### src/rtl/mem_arb_pkg.sv
// Shared types and constants for the two-port data-memory arbiter.
package mem_arb_pkg;

    // Controller state: grant in IDLE, hold memory flags in ACCESS, ack in DONE.
    typedef enum logic [1:0] {
        ARB_IDLE   = 2'd0,
        ARB_ACCESS = 2'd1,
        ARB_DONE   = 2'd2
    } arbState_t;

    // Port indices as seen on the grant signal.
    localparam logic PORT_FETCH = 1'b0;
    localparam logic PORT_LSU   = 1'b1;

    // Latency counter width; MEM_LATENCY is limited to 1..15.
    localparam int unsigned CNT_W = 4;

endpackage

### src/rtl/mem_arbiter_rr.sv
// rr_arbiter2: combinational round-robin pick between two requesters.
// Ports:
//   req0, req1  - request levels
//   lastGrant   - port served most recently (loses a tie)
//   grant       - chosen port index (PORT_FETCH / PORT_LSU)
//   grantValid  - at least one request is present
module rr_arbiter2
    import mem_arb_pkg::*;
(
    input  logic req0,
    input  logic req1,
    input  logic lastGrant,
    output logic grant,
    output logic grantValid
);

    // A tie goes to the port that was not served last; otherwise the sole requester wins.
    always_comb begin
        grantValid = req0 | req1;
        grant      = PORT_FETCH;
        if (req0 && req1) begin
            grant = ~lastGrant;
        end else if (req1) begin
            grant = PORT_LSU;
        end
    end

endmodule

### src/rtl/mem_arbiter.sv
// mem_arbiter: shares the single-ported data Memory between instruction fetch
// (port 0, read-only) and load/store (port 1, read/write).
// Ports:
//   clk, reset                    - clock, synchronous active-high reset
//   req0/addr0 -> ack0/rdata0     - fetch port, level request held until ack
//   req1/we1/addr1/wdata1 -> ack1/rdata1 - load/store port
//   memReadFlag/memWriteFlag/MemAddress/WriteDataInput -> Memory
//   ReadDataOutput                - read data from Memory
module mem_arbiter
    import mem_arb_pkg::*;
#(
    parameter int unsigned ADDR_W      = 32,
    parameter int unsigned DATA_W      = 32,
    parameter int unsigned MEM_LATENCY = 1
) (
    input  logic              clk,
    input  logic              reset,
    input  logic              req0,
    input  logic [ADDR_W-1:0] addr0,
    output logic              ack0,
    output logic [DATA_W-1:0] rdata0,
    input  logic              req1,
    input  logic              we1,
    input  logic [ADDR_W-1:0] addr1,
    input  logic [DATA_W-1:0] wdata1,
    output logic              ack1,
    output logic [DATA_W-1:0] rdata1,
    output logic              memReadFlag,
    output logic              memWriteFlag,
    output logic [ADDR_W-1:0] MemAddress,
    output logic [DATA_W-1:0] WriteDataInput,
    input  logic [DATA_W-1:0] ReadDataOutput
);

    arbState_t        state;
    logic [CNT_W-1:0] cnt;
    logic             lastGrant;
    logic             grantPort;
    logic             latchedWe;
    logic             grant;
    logic             grantValid;

    rr_arbiter2 uRr (
        .req0       (req0),
        .req1       (req1),
        .lastGrant  (lastGrant),
        .grant      (grant),
        .grantValid (grantValid)
    );

    // Controller FSM with the latency counter and all memory-side/requester-side registers.
    // WriteDataInput is only reloaded on a write grant, so it simply holds across reads.
    always_ff @(posedge clk) begin
        if (reset) begin
            state          <= ARB_IDLE;
            cnt            <= '0;
            lastGrant      <= PORT_LSU;
            grantPort      <= PORT_FETCH;
            latchedWe      <= 1'b0;
            ack0           <= 1'b0;
            ack1           <= 1'b0;
            rdata0         <= '0;
            rdata1         <= '0;
            memReadFlag    <= 1'b0;
            memWriteFlag   <= 1'b0;
            MemAddress     <= '0;
            WriteDataInput <= '0;
        end else begin
            ack0 <= 1'b0;
            ack1 <= 1'b0;
            case (state)
                ARB_IDLE: begin
                    if (grantValid) begin
                        grantPort <= grant;
                        cnt       <= CNT_W'(MEM_LATENCY);
                        state     <= ARB_ACCESS;
                        if (grant == PORT_LSU) begin
                            MemAddress   <= addr1;
                            latchedWe    <= we1;
                            memWriteFlag <= we1;
                            memReadFlag  <= ~we1;
                            if (we1) begin
                                WriteDataInput <= wdata1;
                            end
                        end else begin
                            // Fetch port is read-only.
                            MemAddress   <= addr0;
                            latchedWe    <= 1'b0;
                            memWriteFlag <= 1'b0;
                            memReadFlag  <= 1'b1;
                        end
                    end
                end
                ARB_ACCESS: begin
                    cnt <= cnt - CNT_W'(1);
                    // Last cycle of the window: capture read data and raise the ack.
                    if (cnt == CNT_W'(1)) begin
                        memReadFlag  <= 1'b0;
                        memWriteFlag <= 1'b0;
                        state        <= ARB_DONE;
                        if (grantPort == PORT_LSU) begin
                            ack1 <= 1'b1;
                            if (!latchedWe) begin
                                rdata1 <= ReadDataOutput;
                            end
                        end else begin
                            ack0   <= 1'b1;
                            rdata0 <= ReadDataOutput;
                        end
                    end
                end
                ARB_DONE: begin
                    memReadFlag  <= 1'b0;
                    memWriteFlag <= 1'b0;
                    lastGrant    <= grantPort;
                    state        <= ARB_IDLE;
                end
                default: begin
                    memReadFlag  <= 1'b0;
                    memWriteFlag <= 1'b0;
                    state        <= ARB_IDLE;
                end
            endcase
        end
    end

endmodule

### config.mk
export PLATFORM = ihp-sg13g2
export DESIGN_NAME = mem_arbiter
export DESIGN_NICKNAME = d
export VERILOG_FILES = /design/src/rtl/mem_arb_pkg.sv /design/src/rtl/mem_arbiter_rr.sv /design/src/rtl/mem_arbiter.sv
export SDC_FILE = /design/constraint.sdc
export NUM_CORES = 1
export LEC_CHECK = 0
export ABC_AREA = 1
export BUFFER_PORTS_ARGS = -buffer_cell sg13g2_buf_2
export CORE_UTILIZATION = 39
export DETAILED_ROUTE_END_ITERATION = 7
export PLACE_DENSITY = 0.76
export SLEW_MARGIN = 20
export SYNTH_ARGS = -nofsm -noshare
export SYNTH_HDL_FRONTEND = slang
export SYNTH_SLANG_ARGS = --single-unit
### constraint.sdc
create_clock -name clk -period 0.98 [get_ports clk]
set_input_delay 0.049 -clock clk [delete_from_list [all_inputs] [get_ports clk]]
set_output_delay 0.049 -clock clk [all_outputs]
set_load 0.03 [all_outputs]
# --- Word-level counts from Yosys, hierarchy flattened ---
# Cells that the tools add are included.
classes:
  addsub: 1
  n_eq_ne: 5
  mux: 17
  bitwise_logic: 7
  n_reduce_logical: 10
op_table:
  columns: ["operator", "n"]
  rows:
  - ["2-to-1 mux 32 bit", 1]
  - ["2-to-1 mux 1 bit", 9]
  - ["one-hot mux 4 bit (2 select lines)", 1]
  - ["AND reduction 4 bit", 2]
  - ["inverter 1 bit", 6]
  - ["AND reduction 2 bit", 3]
  - ["== test 4 x 1 -> 1 bit, second input constant", 1]
  - ["2-to-1 mux 2 bit", 2]
  - ["2-to-1 mux 4 bit", 1]
  - ["!= test 2 bit, second input constant", 2]
  - ["one-hot mux 1 bit (2 select lines)", 2]
  - ["one-hot mux 2 bit (2 select lines)", 1]
  - ["subtractor 4 x 1 -> 4 bit, second input constant", 1]
  - ["AND reduction 3 bit", 1]
  - ["OR reduction 3 bit", 1]
  - ["== test 2 x 1 -> 1 bit, second input constant", 1]
  - ["== test 2 bit, second input constant", 1]
  - ["zero test 2 bit", 1]
  - ["nonzero test 2 bit", 1]
  - ["logical AND 1 bit", 1]
  - ["OR 1 bit", 1]
word_totals:
  ff_bits: 141
  inputBits: 133
  output_inout_bits: 132
  word_cells: 53

# --- Logic depth before layout (Yosys ltp) ---
# Gate-level depths: netlist (run 1).
depth:
  word_depth: 5
  ltp_mapped: 8
  mapped_depth_nobuf: 8

# --- Cells and area by module ---
# From an unflattened synthesis (run 1), not the netlist that was laid out.
hier_totals:
  hier_cells: 785
  area_unflattened_um2: 12504.8
by_module_without_submodules:
  columns: ["module", "instances", "cells_each", "area_per_inst_um2", "seq_area_each_um2"]
  rows:
  - ["mem_arbiter", 1, 782, 12470.4, 6907.4]
  - ["rr_arbiter2", 1, 3, 34.5, 0.0]

# --- Least setup slack after synthesis (run 1) ---
# Ideal clock, no wire load.
synth_timing:
  path_type: "register -> register"
  from: "reg state[0]"
  to: "reg rdata0[0]"
  setup_time_ns: 0.121
  arrival_time_ns: 0.798
  required_time_ns: 0.859
  slack_ns: 0.061
  stages_incl_launch_ff: 9
  path_buffers: 2
  synth_period_minus_slack_ns: 0.919
  path_cell_list: "dfrbpq_1 -> inv_2 -> nor2_2 -> buf_4 -> nand2_2 -> nor2_2 -> buf_8 -> nor2_1 -> nor2_1"
synth_via:
  elab_chain_len: 2
synth_rtl:
  columns: ["element", "line", "rtl"]
  rows:
  - ["start, declared", "mem_arbiter.sv:35", "arbState_t state;"]
  - ["start signal, assigned", "mem_arbiter.sv:55", "state <= ARB_IDLE;"]
  - ["start signal, assigned", "mem_arbiter.sv:76", "state <= ARB_ACCESS;"]
  - ["start signal, assigned", "mem_arbiter.sv:100", "state <= ARB_DONE;"]
  - ["== test 2 x 1 -> 1 bit", "mem_arbiter.sv:71", "case (state)"]
  - ["AND reduction 3 bit (no line)", null, null]
  - ["end signal, assigned", "mem_arbiter.sv:108", "rdata0 <= ReadDataOutput;"]
  - ["end, declared", "mem_arbiter.sv:21", "output logic [DATA_W-1:0] rdata0,"]
# No other way between the ends.
# A chain may end at the register's enable or synchronous reset.

# --- Worst setup path after layout (run 1) ---
layout_timing:
  from: "reg state[0]"
  to: "reg rdata0[27]"
# The elaborated chain is that of the path after synthesis.

==> reports/metrics.csv, run 1 <==
stage,metric,value,unit
yosys,"Seq/Total Area, Yosys",55.53,%
worst_setup_path,"Buf+Inv Stages, Crit Path",4,
cts,H-tree Lvls,5,
routing,Routed WL per cell,27.47,um
worst_setup_path,startpoint types,flip-flop,
cells_and_area,# diodes,0,
yosys,post-synth cell types,21,
power,Leak Pwr,0.8189,uW
sta,clk_skew,0.006416,ns
sta,Least-Margin Pin Slew,0.2005,ns
grt,initial antenna violation count,0,
cells_and_area,Area growth syn-to-layout,71.41,%
worst_setup_path,Crit Path Max Fanout,8,
cts,Clock transition at path regs,0.03,ns
grt,vias in the first global route,7983,
power,sequential power share,46.3,%
grt,"Remaining Overflow, GRT",0,
floorplan,tap cells,0,
grt,GRT Overall Usage,10.73,%
yosys,"FF+latch count, synth",141,
routing,initial DRC count,423,
run_status,status,"finished, violations left",
yosys,synthesis warning total,1,
power,clock share of power,38.3,%
cts,Root Driver,buf_8,
floorplan,Rows,46,
yosys,largest cells by area after synthesis,"dfrbpq_1 56%, nor2_1 9.8%, nand2_1 6.9%",
sta,final setup fails,74,
place,post-place setup slack,-0.06657,ns
worst_setup_path,Worst path slowest cell,dfrbpq_2,
sta,Fin. Hold Viols,0,
power,Combinational Power Share,15.5,%
power,power density over the cells,859.8,nW/um^2
sta,Tcrit/Tclk final,106.4,%
worst_setup_path,CP endpoint kind,flip-flop,
cts,Skew-Pair Late Insertion Delay,0.37,ns
sta,max-fanout violation count,1,
sta,min Tclk post-route,1.043,ns
yosys,"count leader, synth",nor2_1,
power,Switch Pwr,3866,uW
yosys,top cell type's share of synthesized area,55.53,%
sta,Worst slew margin,92.00,%
routing,vias,7858,
sta,worst hold slack,0.09077,ns
routing,Metal4 Wirelength,1947,um
power,Sw Share,21.08,%
power,Peak VDD IR,17.73,mV
worst_hold_path,Min-Delay Path Class,in2reg,
floorplan,Starting Density,40.17,%
place,routability congestion estimate,0.5912,
cts,CTS tree,built,
place,Buffers on Ports,264,
run_status,failing checks,"fanout limit, setup timing",
worst_setup_path,crit-path leading delay family,buffers and inverters,
job,total of max-cap violations,0,
routing,Vias/cell,5.357,
yosys,Synth Cell Area,12440,um^2
floorplan,IO Count,265,
routing,WL Metal2,21360,um
floorplan,total core area,30960,um^2
grt,first-pass GRT wire length,56330,um
sta,RSZ-0062 raised after global routing,true,
worst_setup_path,CP required,1.22,ns
cts,CTS buffer count,49,
routing,routed wl Metal3,16940,um
yosys,Yosys top cell by area,dfrbpq_1,
worst_setup_path,CP max stage delay,0.20,ns
sta,fmax,959.1,MHz
worst_setup_path,CP arrival,1.28,ns
cells_and_area,fill cell count,1370,
worst_setup_path,crit path cell chain,inv_2 > nor2_2 > buf_1 > nand2_2 > nor2_2 > buf_8 > buf_2 > nor2_1 > nor2_1,
sta,final max-slew violation count,0,
yosys,Synth top cells by count,"168 x nor2_1, 141 x dfrbpq_1, 118 x nand2_1",
floorplan,die area,45620,um^2
power,P_int,14470,uW
routing,post-route ant nets,0,
cells_and_area,fraction of layout cells with a size suffix above 1,36.61,%
floorplan,Die W,213.6,um
worst_setup_path,Crit Path Category,reg2reg,
grt,largest net degree at the start of global routing,17,
yosys,cells after synthesis,798,
place,half-perimeter wire length after placement,24490,um
cts,CTS Buffer Depth,3,
cts,Clock Sinks,141,
routing,First-pass DRT Iterations,4,
cells_and_area,# nets final,1589,
floorplan,Die Y,213.6,um
sta,final worst slack,-0.06265,ns
routing,# DRC,0,
routing,drt total wl,40290,um
yosys,Post-synth top flop,dfrbpq_1,
yosys,"Avg Cell Area, Syn",15.59,um^2
state kept, by name (all words and copies together) (netlist names), 2 cells and up:
signal	flops
MemAddress	32
WriteDataInput	32
cnt	4
rdata0	32
rdata1	32
state	2
logic make-up (layout without fill, tap and decap cells):
| family | count (synthesis) | in the layout | synth area share (%) |
|---|---|---|---|
| and+or+nand+nor | 435 | 435 | 28.62 |
| DFF | 141 | 141 | 55.53 |
| buffers and inverters | 114 | 643 | 7.905 |
| AOI/OAI and AO/OA | 106 | 106 | 7.774 |
| other | 1 | 141 | 0.05834 |
| xor gates and xnor gates | 1 | 1 | 0.1167 |
cells in the final DEF, fill, tap and decap left out, types with 12 or more instances in the layout:
master / synthesis / routed
buf_1: 30 / 61
nor2b_2: 0 / 14
o21ai_1: 35 / 35
dfrbpq_1: 141 / 137
a21oi_2: 1 / 17
tiehi: 1 / 141
nand2_1: 118 / 113
buf_2: 18 / 293
nor3_1: 35 / 28
buf_4: 11 / 12
nor2_2: 6 / 91
buf_8: 7 / 61
buf_16: 0 / 25
a21oi_1: 70 / 54
inv_1: 43 / 55
nor2b_1: 35 / 21
dlygate4sd3_1: 0 / 130
nand4_1: 65 / 65
nor2_1: 168 / 83
power groups by stage:
stage          logic (uW)  registers [uW]  clock network, uW
6_report             2840            8480               7020
3_5_place_dp         2070            8510                  0
4_1_cts              2440            8450               7050
2_1_floorplan         882            8810                  0
5_1_grt              3020            8510               7340
3_3_place_gp         2030            8500                  0
cell type report:
cell class	instances	area, um^2	share of cell area, %
Clock buffer	49	1504	7.054
Clock inverter	13	70.76	0.3319
Inverter	48	286.7	1.344
Multi-Input combinational cell	542	5057	23.72
Sequential cell	141	6915	32.43
Tie cell	141	1023	4.799
Timing Repair Buffer	533	6467	30.33
repair_timing:
action	in CTS	in global routing
setup buffers	5	16
gates resized for setup	22	173
endpoints found under the setup margin	81	126
hold buffers	130	0
hold endpoints to repair	124	0
pin swaps	30	38
path summary, 6_finish.rpt:
kind	start	endpoint	cells after the start	slack, ns
hold reg to reg	rdata1[3]	rdata1[3]	2	0.29
setup / recovery	state[0]	rdata0[27]	9	-0.06
hold / removal	req1	memReadFlag	5	0.09
setup reg to reg	state[0]	rdata0[27]	9	-0.06
metal layers:
metal | up-vias | part of all wire, % | global-route usage (%)
Metal5 | - | 0.12 | 0
Metal3 | 312 | 42 | 16.76
Metal2 | 3624 | 53 | 26.96
Metal1 | 3916 | - | -
Metal4 | 6 | 4.8 | 0.2617
stage by stage:
step | TNS, ns | power, uW | std cells | area (um^2) | util [%]
after floorplan | 0 | 9697 | 938 | 13460 | -
final | -1.123 | 18330 | 1467 | 21320 | 68.86
after global routing | -7.628 | 18870 | 1467 | 21320 | 68.86
after global placement | -0.1193 | 10530 | 1258 | 16430 | 53.08
after detailed placement | -1.811 | 10570 | 1258 | 16430 | 53.08
after CTS | -0.6299 | 17940 | 1455 | 20290 | 65.53
tightest hold or removal path, cell delays in order:
cell,delay (ns)
buf_2,0.07
nand2_1,0.07
o21ai_1,0.08
nand2_1,0.04
nor2b_1,0.08
No activity file was read; power rests on OpenSTA's default activity.
==> run 2, diff against run 1 <==
- PLACE_DENSITY: 0.76 -> 0.73
- clock period: 0.98 -> 1.3 ns (I/O delays scaled with it)
==> reports/metrics.csv, run 2 (synthesis results as in run 1) <==
stage,metric,value,unit
routing,Vias/cell,5.255,
power,Peak VDD IR,95.80,mV
routing,# DRC,0,
cts,CTS tree,built,
sta,Worst slew margin,90.72,%
place,dpl cell area,16000,um^2
worst_setup_path,Crit Path Max Fanout,8,
job,total of max-cap violations,0,
sta,Fin. Hold Viols,0,
cells_and_area,design area,19710,um^2
grt,largest net degree at the start of global routing,17,
worst_setup_path,CP arrival,1.41,ns
cts,Skew-Pair Late Insertion Delay,0.37,ns
routing,drt total wl,36820,um
sta,final max-slew violation count,0,
sta,Setup TNS,0,ns
routing,WL Metal2,19090,um
worst_setup_path,CP required,1.52,ns
routing,First-pass DRT Iterations,5,
cells_and_area,most frequent cells in the layout,"277 x buf_2, 168 x nor2_1, 141 x dfrbpq_1, 141 x tiehi, 128 x dlygate4sd3_1",
floorplan,Rows,46,
routing,vias,7535,
worst_setup_path,Worst path slowest cell,dfrbpq_1,
worst_setup_path,crit-path leading delay family,simple AND/OR/NAND/NOR gates,
worst_setup_path,startpoint types,flip-flop,
floorplan,IO Count,265,
grt,initial antenna violation count,0,
sta,min Tclk post-route,1.184,ns
grt,"Remaining Overflow, GRT",0,
place,half-perimeter wire length after placement,24500,um
grt,GRT Overall Usage,10.64,%
floorplan,die area,45620,um^2
sta,RSZ-0062 raised after global routing,false,
cells_and_area,# diodes,0,
cells_and_area,Area growth syn-to-layout,58.47,%
grt,first-pass GRT wire length,55240,um
power,power density over the cells,681.5,nW/um^2
floorplan,tap cells,0,
sta,fmax,844.4,MHz
run_status,failing checks,fanout limit,
run_status,status,"finished, violations left",
cts,CTS Buffer Depth,3,
floorplan,Starting Density,40.17,%
worst_setup_path,Crit Path Category,reg2reg,
worst_setup_path,CP endpoint kind,flip-flop,
cts,CTS buffer count,49,
sta,Tcrit/Tclk final,91.10,%
routing,post-route ant nets,0,
place,routability congestion estimate,0.5971,
worst_hold_path,Min-Delay Path Class,in2reg,
sta,Least-Margin Pin Slew,0.2326,ns
sta,max-fanout violation count,1,
cts,Root Driver,buf_8,
cells_and_area,fill cell count,1551,
routing,Metal4 Wirelength,1433,um
sta,clk_skew,0.005359,ns
floorplan,Die Y,213.6,um
floorplan,Die W,213.6,um
cts,H-tree Lvls,5,
cts,Clock transition at path regs,0.03,ns
routing,initial DRC count,400,
worst_setup_path,CP most frequent cell,nor2_2,
cts,Clock Sinks,141,
grt,vias in the first global route,7857,
floorplan,total core area,30960,um^2
sta,final setup fails,0,
routing,Routed WL per cell,25.67,um
worst_setup_path,"Buf+Inv Stages, Crit Path",1,
place,Buffers on Ports,264,
power,Leak Pwr,0.8609,uW
routing,routed wl Metal3,16260,um
cells_and_area,# nets final,1556,
worst_setup_path,CP max stage delay,0.21,ns
cells_and_area,"commonest non-fill, non-tap cell in the layout",buf_2,
cells_and_area,fraction of layout cells with a size suffix above 1,24.20,%
worst_setup_path,crit path cell chain,nor2_2 > nand2_2 > nor2_2 > buf_1 > nor2_1 > nor3_1,
## run 2: cell types whose count changed in the layout (fill, tap and decap cells not counted), moves of 23 or more
cell,before,now
buf_1,61,88
buf_8,61,38
nor2_2,91,6
nor2_1,83,168
## run 2: what timing repair did
| action | in CTS | in global routing |
|---|---|---|
| setup buffers | 0 | 3 |
| hold buffers | 128 | 0 |
| resized for setup | 0 | 5 |
| setup endpoints to repair | 0 | 42 |
| endpoints found under the hold margin | 121 | 0 |
## run 2: report_power, final
part           switching [uW]  internal [uW]
combinational            1050            737
sequential                119           6260
clock                    1590           3670
total                    2760          10700
## run 2: cell type report
| type | instances | area, um^2 | area share [%] |
|---|---|---|---|
| clock buffers | 49 | 1504 | 7.630 |
| clock inverters | 13 | 70.76 | 0.3589 |
| inverters | 48 | 277.6 | 1.408 |
| multi-input cells | 542 | 4541 | 23.04 |
| flip-flops and latches | 141 | 6907 | 35.04 |
| tie cells | 141 | 1023 | 5.191 |
| repair buffers | 500 | 5389 | 27.34 |
## run 2: per-layer routing
| metal | part of all wire [%] | up-vias | track usage [%] |
|---|---|---|---|
| Metal1 | - | 3850 | - |
| Metal2 | 52 | 3441 | 26.28 |
| Metal3 | 44 | 237 | 16.73 |
| Metal4 | 3.9 | 7 | 0.5524 |
| Metal5 | 0.095 | - | 0 |
## run 2: worst paths after layout
path,cells past startpoint,slack (ns),startpoint,end
setup / recovery,6,0.12,state[1],WriteDataInput[16]
hold / removal,5,0.02,ReadDataOutput[14],rdata1[14]
setup reg to reg,6,0.12,state[1],WriteDataInput[16]
hold reg to reg,2,0.30,rdata1[11],rdata1[11]
## run 2: per-stage QoR
stage          instances  utilization [%]  hold slack (ns)  setup WS (ns)  power, uW
2_1_floorplan        938                -           0.1708         0.3810       7310
3_3_place_gp        1241            51.68           0.2377        0.08808       7855
3_5_place_dp        1241            51.68           0.2393        0.05758       7881
4_1_cts             1431            63.51         0.004736        0.03608      13390
5_1_grt             1434            63.66          0.02709       0.009161      13870
6_report            1434            63.66          0.01905         0.1157      13440
## run 2: worst reg2reg max path, stage by stage (launching register included)
cell and delay [ns]:
dfrbpq_1 0.21, nor2_2 0.14, nand2_2 0.09, nor2_2 0.18
buf_1 0.21, nor2_1 0.08, nor3_1 0.11
==> run 3, diff against run 2 <==
- SETUP_SLACK_MARGIN: unset -> 0.2
- TNS_END_PERCENT: unset -> 1
==> reports/metrics.csv, run 3 (synthesis results as in run 1) <==
stage,metric,value,unit
run_status,status,"finished, violations left",
run_status,failing checks,fanout limit,
routing,initial DRC count,404,
grt,"Remaining Overflow, GRT",0,
sta,min Tclk post-route,1.074,ns
worst_setup_path,CP Depth,5,
floorplan,IO Count,265,
worst_setup_path,crit-path leading delay family,buffers and inverters,
sta,max-fanout violation count,1,
place,Placed Cells,1241,
grt,GRT Overall Usage,10.58,%
routing,vias,7567,
cells_and_area,fill cell count,1543,
floorplan,total core area,30960,um^2
power,Peak VDD IR,115.1,mV
place,post-place setup slack,0.05758,ns
cts,CTS buffer count,49,
grt,vias in the first global route,7857,
worst_setup_path,r2r setup slk,0.23,ns
grt,largest net degree at the start of global routing,17,
job,total of max-cap violations,0,
cts,CTS tree,built,
cts,Clock transition at path regs,0.03,ns
cells_and_area,fraction of layout cells with a size suffix above 1,26.80,%
cells_and_area,"commonest non-fill, non-tap cell in the layout",buf_2,
worst_setup_path,CP required,1.54,ns
worst_setup_path,CP endpoint kind,flip-flop,
sta,Worst slew margin,90.95,%
sta,fmax,931.1,MHz
worst_setup_path,Worst path slowest cell,buf_1,
floorplan,Starting Density,40.17,%
floorplan,die area,45620,um^2
cts,CTS Buffer Depth,3,
grt,Metal4 Usage GRT,0.1260,%
grt,initial antenna violation count,0,
cells_and_area,# diodes,0,
worst_setup_path,CP max stage delay,0.22,ns
place,routability congestion estimate,0.5971,
cts,Clock Sinks,141,
power,power density over the cells,675.4,nW/um^2
cts,Skew-Pair Late Insertion Delay,0.37,ns
routing,# DRC,0,
sta,clk_skew,0.005153,ns
place,Buffers on Ports,264,
floorplan,Rows,46,
worst_setup_path,CP arrival,1.31,ns
routing,Vias/cell,5.226,
worst_hold_path,Min-Delay Path Class,in2reg,
routing,post-route ant nets,0,
sta,Fin. Hold Viols,0,
worst_setup_path,Worst Reg-to-Reg Cells,5,
place,half-perimeter wire length after placement,24500,um
cells_and_area,Area growth syn-to-layout,60.95,%
routing,Routed WL per cell,25.38,um
floorplan,Die Y,213.6,um
worst_setup_path,"Buf+Inv Stages, Crit Path",2,
cells_and_area,# nets final,1570,
worst_setup_path,CP most frequent cell,buf_1,
worst_hold_path,Worst Hold Depth,5,
routing,drt total wl,36750,um
floorplan,tap cells,0,
sta,worst hold slack,0.01594,ns
worst_setup_path,crit path cell chain,a21oi_2 > buf_1 > buf_1 > nand2_1 > a21oi_1,
sta,final setup fails,0,
sta,final worst slack,0.2260,ns
power,Leak Pwr,0.8481,uW
routing,First-pass DRT Iterations,5,
sta,final max-slew violation count,0,
cells_and_area,non-filler instance count after layout,1448,
power,Tot Pwr,13520,uW
cells_and_area,most frequent cells in the layout,"297 x buf_2, 167 x nor2_1, 141 x tiehi",
sta,RSZ-0062 raised after global routing,true,
grt,busiest layer in global routing,Metal2,
worst_setup_path,Crit Path Max Fanout,8,
sta,Tcrit/Tclk final,82.62,%
worst_setup_path,startpoint types,flip-flop,
cts,Root Driver,buf_8,
sta,Least-Margin Pin Slew,0.2270,ns
grt,first-pass GRT wire length,55070,um
cts,H-tree Lvls,5,
sta,Setup TNS,0,ns
floorplan,Die W,213.6,um
grt,GRT Metal3 Usage,16.64,%
grt,GR Util Metal2,26.57,%
worst_setup_path,Crit Path Category,reg2reg,
==> run 3: changes by cell type in the layout (fill, tap and decap cells not counted), moves of 5 or more <==
cell,previous run,this run
dfrbpq_1,141,135
buf_4,2,10
dfrbpq_2,0,6
buf_2,277,297
buf_1,88,68
buf_8,38,43
==> run 3: worst paths after layout <==
path / start / to
worst max register to register: lastGrant / MemAddress[20]
worst max-delay path: lastGrant / MemAddress[20]
worst min-delay path: ReadDataOutput[14] / rdata1[14]
worst min register to register: rdata1[31] / rdata1[31]
==> run 3: worst register-to-register path, stage by stage (launching register included) <==
cell,delay [ns]
dfrbpq_1,0.20
a21oi_2,0.12
buf_1,0.20
buf_1,0.22
nand2_1,0.12
a21oi_1,0.10
==> run 3: power by group <==
| part | total [uW] | switching (uW) | internal, uW |
|---|---|---|---|
| sequential | 6380 | 118 | 6270 |
| combinational | 1880 | 1060 | 815 |
| clock | 5260 | 1590 | 3670 |
==> run 3: cell type report <==
type	count	area [um^2]	area share, %
clock buffer	49	1504	7.512
multi-input combinational	542	4552	22.74
tie	141	1023	5.111
clock inverter	13	70.76	0.3534
timing repair buffer	514	5675	28.35
inverter	48	277.6	1.386
sequential	141	6918	34.55
==> run 3: timing repair <==
action	CTS	global route
endpoints found under the hold margin	122	0
setup buffers	7	9
cloned	0	0
hold buffers	129	0
gates resized for setup	13	46
endpoints found under the setup margin	81	127
pin swaps	5	8
==> run 3: through the flow <==
step | cell area, um^2 | util [%]
after detailed placement | 16000 | 51.68
after CTS | 19800 | 63.93
after global routing | 20020 | 64.66
after global placement | 16000 | 51.68
after floorplan | 13460 | -
final | 20020 | 64.66
==> run 3: layer usage <==
| metal | vias up | routed length (um) | part of all wire (%) |
|---|---|---|---|
| Metal1 | 3876 | - | - |
| Metal2 | 3445 | 19160 | 52 |
| Metal3 | 242 | 16140 | 44 |
| Metal4 | 4 | 1407 | 3.8 |
| Metal5 | - | 45 | 0.12 |
